**config.mk**
```make
export PLATFORM = ihp-sg13g2
export DESIGN_NAME = random_pick
export DESIGN_NICKNAME = d
export VERILOG_FILES = /design/src/rtl/random_pick.sv
export SDC_FILE = /design/constraint.sdc
export NUM_CORES = 1
export LEC_CHECK = 0
export ABC_AREA = 1
export CORE_MARGIN = 20
export CORE_UTILIZATION = 30
export DETAILED_ROUTE_END_ITERATION = 16
export DONT_BUFFER_PORTS = 1
export PLACE_DENSITY = 0.52
export SETUP_SLACK_MARGIN = 0.15
export SLEW_MARGIN = 20
export SYNTH_ARGS = -nofsm -noshare
export SYNTH_HDL_FRONTEND = slang
export SYNTH_SLANG_ARGS = --single-unit
```
**constraint.sdc**
```tcl
create_clock -name clock -period 1.2 [get_ports clock]
set_input_delay 0.3 -clock clock [delete_from_list [all_inputs] [get_ports clock]]
set_output_delay 0.3 -clock clock [all_outputs]
set_load 0.02 [all_outputs]
```
**src/rtl/random_pick.sv**
```systemverilog
// Draws a uniformly distributed hole index from a free-running random byte stream
// by rejection sampling, never repeating the previously delivered index.
module random_pick #(
  parameter int NUM_HOLES = 9,
  parameter int IDX_W     = 4,
  parameter int MAX_TRIES = 16
) (
  input  logic             clock,
  input  logic             reset,
  input  logic [7:0]       rand_byte,
  input  logic             req,
  output logic             busy,
  output logic             pick_valid,
  output logic [IDX_W-1:0] pick,
  output logic             fallback
);

  localparam int TRY_W = $clog2(MAX_TRIES + 1);
  localparam logic [IDX_W:0]   HOLES_W  = (IDX_W + 1)'(NUM_HOLES);
  localparam logic [IDX_W-1:0] LAST_IDX = IDX_W'(NUM_HOLES - 1);
  localparam logic [IDX_W-1:0] ZERO_IDX = {IDX_W{1'b0}};
  localparam logic [TRY_W-1:0] LAST_TRY = TRY_W'(MAX_TRIES - 1);
  localparam logic [TRY_W-1:0] TRY_SAT  = TRY_W'(MAX_TRIES);

  typedef enum logic [1:0] {
    IDLE   = 2'd0,
    SAMPLE = 2'd1,
    DONE   = 2'd2
  } state_t;

  state_t           state_r, state_next_s;
  logic [TRY_W-1:0] tries_r, tries_next_s;
  logic             have_last_r, have_last_next_s;
  logic [IDX_W-1:0] pick_r, pick_next_s;
  logic             fallback_r, fallback_next_s;
  logic             busy_r, pick_valid_r;

  logic [IDX_W-1:0] cand_s;
  logic             accept_s;
  logic [IDX_W-1:0] fallback_idx_s;
  logic             unused_s;

  assign cand_s   = rand_byte[IDX_W-1:0];
  assign unused_s = ^rand_byte[7:IDX_W];

  // Candidate is legal when in range and different from the last delivered index
  assign accept_s = ({1'b0, cand_s} < HOLES_W) && !(have_last_r && (cand_s == pick_r));

  // Fallback steps past the previous pick (wrapping) so it can never repeat it
  always_comb begin
    fallback_idx_s = ZERO_IDX;
    if (!have_last_r) begin
      fallback_idx_s = ZERO_IDX;
    end else if (pick_r == LAST_IDX) begin
      fallback_idx_s = ZERO_IDX;
    end else begin
      fallback_idx_s = pick_r + IDX_W'(1);
    end
  end

  // Next-state and next-datapath logic
  always_comb begin
    state_next_s     = state_r;
    tries_next_s     = tries_r;
    have_last_next_s = have_last_r;
    pick_next_s      = pick_r;
    fallback_next_s  = fallback_r;
    case (state_r)
      IDLE: begin
        if (req) begin
          state_next_s = SAMPLE;
          tries_next_s = {TRY_W{1'b0}};
        end else begin
          state_next_s = IDLE;
        end
      end
      SAMPLE: begin
        if (accept_s) begin
          pick_next_s     = cand_s;
          fallback_next_s = 1'b0;
          state_next_s    = DONE;
        end else if (tries_r == LAST_TRY) begin
          pick_next_s     = fallback_idx_s;
          fallback_next_s = 1'b1;
          state_next_s    = DONE;
        end else if (tries_r == TRY_SAT) begin
          tries_next_s = tries_r;
        end else begin
          tries_next_s = tries_r + TRY_W'(1);
        end
      end
      DONE: begin
        have_last_next_s = 1'b1;
        state_next_s     = IDLE;
      end
      default: begin
        state_next_s = IDLE;
      end
    endcase
  end

  // FSM state register
  always_ff @(posedge clock) begin
    if (reset) begin
      state_r <= IDLE;
    end else begin
      state_r <= state_next_s;
    end
  end

  // Datapath and registered outputs; status flags follow the upcoming state
  always_ff @(posedge clock) begin
    if (reset) begin
      tries_r      <= {TRY_W{1'b0}};
      have_last_r  <= 1'b0;
      pick_r       <= ZERO_IDX;
      fallback_r   <= 1'b0;
      busy_r       <= 1'b0;
      pick_valid_r <= 1'b0;
    end else begin
      tries_r      <= tries_next_s;
      have_last_r  <= have_last_next_s;
      pick_r       <= pick_next_s;
      fallback_r   <= fallback_next_s;
      busy_r       <= (state_next_s != IDLE);
      pick_valid_r <= (state_next_s == DONE);
    end
  end

  assign busy       = busy_r;
  assign pick_valid = pick_valid_r;
  assign pick       = pick_r;
  assign fallback   = fallback_r;

endmodule

```
==> impl_results.md, run 1 <==
* Compound-cell area share of the yosys netlist at 8.989%
* Sw power at slightly above 0.2 mW
* # rows at 18
* Final std cells w/o fill at 157
* Synthesized area per cell at 13.13 sq um
* #FFs+latches synth at 14
* CP delay by family, top: simple AND/OR/NAND/NOR gates
* Iter 0 DRT Violations at 24
* Max Slew Vio Count at 0
* Place WS at 0.07812 ns
* PwrDens at between 500 and 600 mW/mm^2
* Hpwl dp at between 2000 and 2500 um
* Sequential-to-total area share from yosys stat at 42.47%
* Vias per cell at 5.166
* Synth warnings at 1
* Final net count at 170
* Worst-path clk slew at ~0.050 ns
* N_diodes at 0
* Sink Count at 14
* Tot GR Track Use at 3.155%
* Setup violators final at 0
* Drt total wl at ~2800 um
* Max_slew headroom at approximately 93%
* First-pass GRT wire length at 4507 um
* Fmax at 0.9854 GHz
* Switching Fraction at 19.51%
* Post-route design area at 0.001907 sq mm
* Vias at 811
* HP Class: input port to register
* Synth Flop Type: dfrbpq_1
* Tap Count at 0
* Multiplexer area fraction after synthesis at 0%
* Synth-to-Final Area Change at 18.09%
* Dpl cell area at 0.001769 sq mm
* Starting density of the core at 32.53%
* Largest net degree at the start of global routing at 9
* Crit Path Max Fanout at 8
* Fin Hold WS at 0.1751 ns
* Synth area leaders: dfrbpq_1 (42%), nand2_1 (9.9%), nor2_1 (9.0%), a21oi_1 (5.6%), inv_1 (4.7%)
* Maximum VDD drop at approximately 0.0054 V
* Crit Path Class: register to register
* H-tree depth at 1
* Status: complete, no violations
* Chip width at about 110 um
* XOR/XNOR share of the synthesized area at 4.494%
* Total power at 1.040 mW
* Dominant cell type by area after synthesis: dfrbpq_1
* Later-pin clock latency in the skew report at 0.17 ns
* Final worst setup slack at 0.1852 ns
* Vias in the first global route at 775
* Largest family of logic cells by synthesized area: simple AND/OR/NAND/NOR gates
* Clk pwr share at 17.7%
* Critical path arrival at 1.07 ns
* Reg2Reg Setup Slack at 0.19 ns
* Slew @ Worst Pin at 0.1662 ns
* Post-route ant nets at 0
* RSZ-0062 raised after global routing: yes
* CTS max path bufs at 2
* TritonCTS buffer count at 3
* Placer Congestion at 0.4642
* MaxCap Viol Count at 0
* GRT overflow at 0
* Die height at 113.4 um
* Clock root cell: buf_4
* Fin crit share at 84.57%
* Mapped Area at 0.001615 sq mm
* Fin crit period at 1.015 ns
* Total I/O pin count at 18
* Crit-path cells: xnor2_1, nand2_1, nor2b_2, nand2_2, nand2_2, buf_2, buf_1, a21oi_1, nand2_1, nor2b_1
* Pins over their fanout limit at 0
* Final Util at 38.41%
* WP data required at 1.26 ns
* Dominant cell by count in the synthesized netlist: nand2_1
* Comb pwr share at between 10% and 20%
* CTS tree: done
* Antenna violations before repair at 0
* Layout cell share with drive strength beyond 1 at 17.20%
* Core area at 0.004964 sq mm
* Most frequent cells after synthesis: nand2_1 (22), nor2_1 (20), dfrbpq_1 (14), inv_1 (14), a21oi_1 (10)
* Slowest-stage cell, CP: dfrbpq_2
* Post-synthesis cell count at 123
* Simple-gate share of the synthesized area at 36.52%
* DIE AREA at 0.01285 sq mm
* Pint at around 0.84 mW
* DRT Pass-1 Iters at 4
* Port buffer count at 0
* CP endpoint kind: register
* Reg power frac at 67.1%
* Fin Setup TNS at 0 ns
* Placed Cells at about 140
* Final hold vios at 0
* LEAKAGE at between 150 and 200 nW
* Post-synth top area share at 42.47%
* # DRC at 0
* Wirelength per Cell at 17.70 um
* Slowest Stage Delay on Critical Path at 0.19 ns
* Yosys cell types at 22
* CP Launch Type: register
* Buf/Inv on CP at 2
* Clk_skew at approximately 0.0034 ns
-- worst paths after layout --
| path | start | endpoint | cells past startpoint |
|---|---|---|---|
| max | pick[3]$_SDFFE_PP0P_ | pick[1]$_SDFFE_PP0P_ | 10 |
| min | reset | have_last_r$_SDFFE_PP0P_ | 1 |
| max reg2reg | pick[3]$_SDFFE_PP0P_ | pick[1]$_SDFFE_PP0P_ | 10 |
| min reg2reg | tries_r[2]$_SDFFE_PP0P_ | tries_r[2]$_SDFFE_PP0P_ | 2 |
-- layer usage --
| metal | vias up | global-route usage, % | routed length [um] |
|---|---|---|---|
| Metal4 | 0 | 0 | 68 |
| Metal3 | 17 | 4.980 | 1176 |
| Metal1 | 452 | - | - |
| Metal2 | 342 | 8.024 | 1534 |
| Metal5 | - | 0 | 0 |
-- what timing repair did --
item                                    4_1_cts  5_1_grt
setup buffers                                 6        4
endpoints found under the setup margin       10       11
hold buffers                                  0        0
pin swaps                                     2        3
gates resized for setup                       4        5
-- kinds of logic (layout without fill, tap and decap cells) --
logic type             Yosys count  after routing
AO/OA/AOI/OAI                   16             16
flip-flops                      14             14
XOR/XNOR                         5              5
buffers and inverters           17             38
other                            1             14
AND/OR/NAND/NOR                 70             70
-- layout by cell type (no fill, tap or decap), types with 4 or more instances in the layout --
cell type	synthesis	routed
a21oi_1	10	10
buf_1	0	15
dfrbpq_1	14	8
dfrbpq_2	0	6
inv_1	14	12
inv_2	2	4
nand2_1	22	21
nand2_2	7	8
nand3_1	6	6
nor2_1	20	20
o21ai_1	6	6
tiehi	1	14
xnor2_1	4	4
-- layout make-up --
class	instances	area [sq um]
Tie cell	14	101.6
Fill cell	342	3057
Inverter	16	94.35
Multi-Input combinational cell	91	811.0
Clock buffer	3	43.55
Sequential cell	14	696.7
Timing Repair Buffer	19	159.7
-- flip-flops by register name, summed over array words and instances, names as in the netlist --
name	flops
busy	1
fallback	1
have_last_r	1
pick	4
pick_valid	1
state_r	1
tries_r	5
-- power by group through the flow --
| stage | registers [mW] | logic (mW) | clock network [mW] |
|---|---|---|---|
| 2_1_floorplan | 0.706 | 0.105 | 0 |
| 3_3_place_gp | 0.705 | 0.139 | 0 |
| 3_5_place_dp | 0.705 | 0.143 | 0 |
| 4_1_cts | 0.698 | 0.151 | 0.198 |
| 5_1_grt | 0.699 | 0.179 | 0.213 |
| 6_report | 0.697 | 0.158 | 0.184 |
Note: power is estimated with default switching activity, not from simulation.
==> inputs of run 2 (changes only) <==
--- a/config.mk
+++ b/config.mk
@@ -10,7 +10,7 @@
 export CORE_UTILIZATION = 30
 export DETAILED_ROUTE_END_ITERATION = 16
 export DONT_BUFFER_PORTS = 1
-export PLACE_DENSITY = 0.52
+export PLACE_DENSITY = 0.54
 export SETUP_SLACK_MARGIN = 0.15
 export SLEW_MARGIN = 20
 export SYNTH_ARGS = -nofsm -noshare
==> constraint.sdc (replaced) <==
create_clock -name clock -period 0.9 [get_ports clock]
set_input_delay 0.225 -clock clock [delete_from_list [all_inputs] [get_ports clock]]
set_output_delay 0.225 -clock clock [all_outputs]
set_load 0.02 [all_outputs]
==> impl_results.md, run 2 (synthesis gave the netlist of run 1 again) <==
* LEAKAGE at 180.5 nW (-6.9%)
* Wirelength per Cell at 17.80 um (+0.57%)
* MaxCap Viol Count at 0 (unchanged)
* First-pass GRT wire length at 5284 um (+17%)
* WP data required at 0.97 ns (-0.29 ns)
* Reg2Reg Setup Slack at -0.16 ns (-0.34 ns)
* H-tree depth at 1 (unchanged)
* Worst-path clk slew at 0.06 ns (about the same)
* Fin Hold WS at 0.09054 ns (-0.08454 ns)
* Final hold vios at 0 (unchanged)
* Largest net degree at the start of global routing at 9 (unchanged)
* Vias at 896 (+10%)
* Fin crit share at 117.6% (+33 points)
* Maximum VDD drop at 0.01291 V (+140%)
* Sink Count at 14 (unchanged)
* Place WS at -0.1820 ns (-0.2602 ns)
* Biggest register: tries_r
* CP endpoint kind: register
* Hold_sp: reset
* Most common cell after layout, fill and taps aside: buf_1
* Iter 0 DRT Violations at 34 (+42%)
* Hpwl dp at 2574 um (+16%)
* Synth-to-Final Area Change at 36.97%
* Fin Setup TNS at -1.556 ns (-1.556 ns)
* Chip width at 113.4 um (unchanged)
* Die height at 113.4 um (unchanged)
* Placer Congestion at 0.4638 (about the same)
* Failing checks: setup timing
* Total power at 1.476 mW (+42%)
* Tot GR Track Use at 3.763% (+0.61 points)
* Max Slew Vio Count at 0 (unchanged)
* Clk_skew at 0.004081 ns (+0.0006589 ns)
* Placed Cells at 172 (+19%)
* Post-route ant nets at 0 (unchanged)
* # rows at 18 (unchanged)
* Worst hold path depth at 1 (unchanged)
* Final net count at 198 (+16%)
* Final std cells w/o fill at 186 (+18%)
* Slowest-stage cell, CP: dfrbpq_2
* Total I/O pin count at 18 (unchanged)
* Buf/Inv on CP at 3 (+1)
* DR WL Metal3 at 1317 um (+12%)
* Status: complete, but fails checks
* Final worst setup slack at -0.1585 ns (-0.3436 ns)
* Vias in the first global route at 910 (+17%)
* Critical R2R Launch: pick[3]$_SDFFE_PP0P_
* Layout cell share with drive strength beyond 1 at 22.58% (+5.4 points)
* Worst R2R Path Depth at 11 (+1)
* PwrDens at 667.4 mW/mm^2 (+22%)
* Slowest Stage Delay on Critical Path at 0.20 ns (about the same)
* CP Launch Type: register
* Later-pin clock latency in the skew report at 0.18 ns (about the same)
* # DRC at 0 (unchanged)
* Hold EP: have_last_r$_SDFFE_PP0P_
* GRT overflow at 0 (unchanged)
* Reg2reg end: pick[3]$_SDFFE_PP0P_
* Fin crit period at 1.058 ns (+0.04363 ns)
* Antenna violations before repair at 0 (unchanged)
* Crit Path Class: register to register
* Max FFs per register at 5 (unchanged)
* Vias per cell at 4.817 (-6.7%)
* Metal4 WL post-DR at 107 um (+57%)
* Drt total wl at 3311 um (+19%)
* TritonCTS buffer count at 3 (unchanged)
* DIE AREA at 0.01285 sq mm (unchanged)
* RSZ-0062 raised after global routing: yes
* Tap Count at 0 (unchanged)
* N_diodes at 0 (unchanged)
* Metal2 wire length at 1886 um (+23%)
* HP Class: input port to register
* Pins over their fanout limit at 0 (unchanged)
* Final Util at 44.55% (+6.1 points)
* CTS max path bufs at 2 (unchanged)
* Fmax at 0.9448 GHz (-4.1%)
* CTS tree: done
* Dpl cell area at 0.001990 sq mm (+13%)
* Clock root cell: buf_4
* Post-route design area at 0.002212 sq mm (+16%)
* Hold Buf Count CTS at 0 (unchanged)
* Max_slew headroom at 93.71% (+0.33 points)
* Starting density of the core at 32.53% (unchanged)
* Setup violators final at 12 (+12)
* Core area at 0.004964 sq mm (unchanged)
* Most frequent cells in the layout: buf_1 (36), nand2_1 (19), nor2_1 (18)
* Port buffer count at 0 (unchanged)
* Critical path arrival at 1.12 ns (+0.05 ns)
* DRT Pass-1 Iters at 4 (unchanged)
* Crit-path cells: xnor2_1, nand2_1, nor2b_2, nand2_2, nand2_2, buf_1, buf_8, buf_2, a21oi_1, nand2_1, and2_1
* Slew @ Worst Pin at 0.1578 ns (-0.008362 ns)
* Crit Path Max Fanout at 8 (unchanged)
* CP delay by family, top: simple AND/OR/NAND/NOR gates
==> run 2: cell types whose count changed in the layout (fill, tap and decap cells not counted), sizes merged <==
cell  change
buf      +29
==> run 2: final cells by class <==
type / count / area, sq um
timing repair buffer: 47 / 426.4
sequential: 14 / 698.5
tie: 14 / 101.6
inverter: 16 / 97.98
fill: 320 / 2752
clock buffer: 4 / 50.80
multi-input combinational: 91 / 836.4
==> run 2: layer usage <==
metal	up-vias	part of all wire (%)	track usage [%]
Metal5	-	0	0
Metal4	0	3.2	0
Metal3	20	40	6.068
Metal2	369	57	9.400
Metal1	507	-	-
==> run 2: repair_timing <==
item,4_1_cts,5_1_grt
pin swaps,6,9
endpoints found under the setup margin,15,16
gates resized for setup,13,9
setup buffers,8,2
==> run 2: worst max path at each step <==
stage / startpoint / endpoint / slack [ns] / cells after the start
after global placement: rand_byte[3] / tries_r[1]$_SDFFE_PP0P_ / -0.17 / 11
after global routing: pick[1]$_SDFFE_PP0P_ / tries_r[3]$_SDFFE_PP0P_ / -0.22 / 10
after detailed placement: rand_byte[3] / tries_r[0]$_SDFFE_PP0P_ / -0.18 / 11
after CTS: tries_r[1]$_SDFFE_PP0P_ / pick[3]$_SDFFE_PP0P_ / -0.12 / 10
after floorplan: pick[2]$_SDFFE_PP0P_ / tries_r[3]$_SDFFE_PP0P_ / -0.12 / 9
final: pick[3]$_SDFFE_PP0P_ / pick[3]$_SDFFE_PP0P_ / -0.16 / 11
==> run 2: where the power goes <==
part / internal [mW] / switching (mW) / total, mW
registers: 0.903 / 0.0237 / 0.926
logic: 0.126 / 0.143 / 0.269
clock network: 0.136 / 0.144 / 0.280
total: 1.16 / 0.311 / 1.48
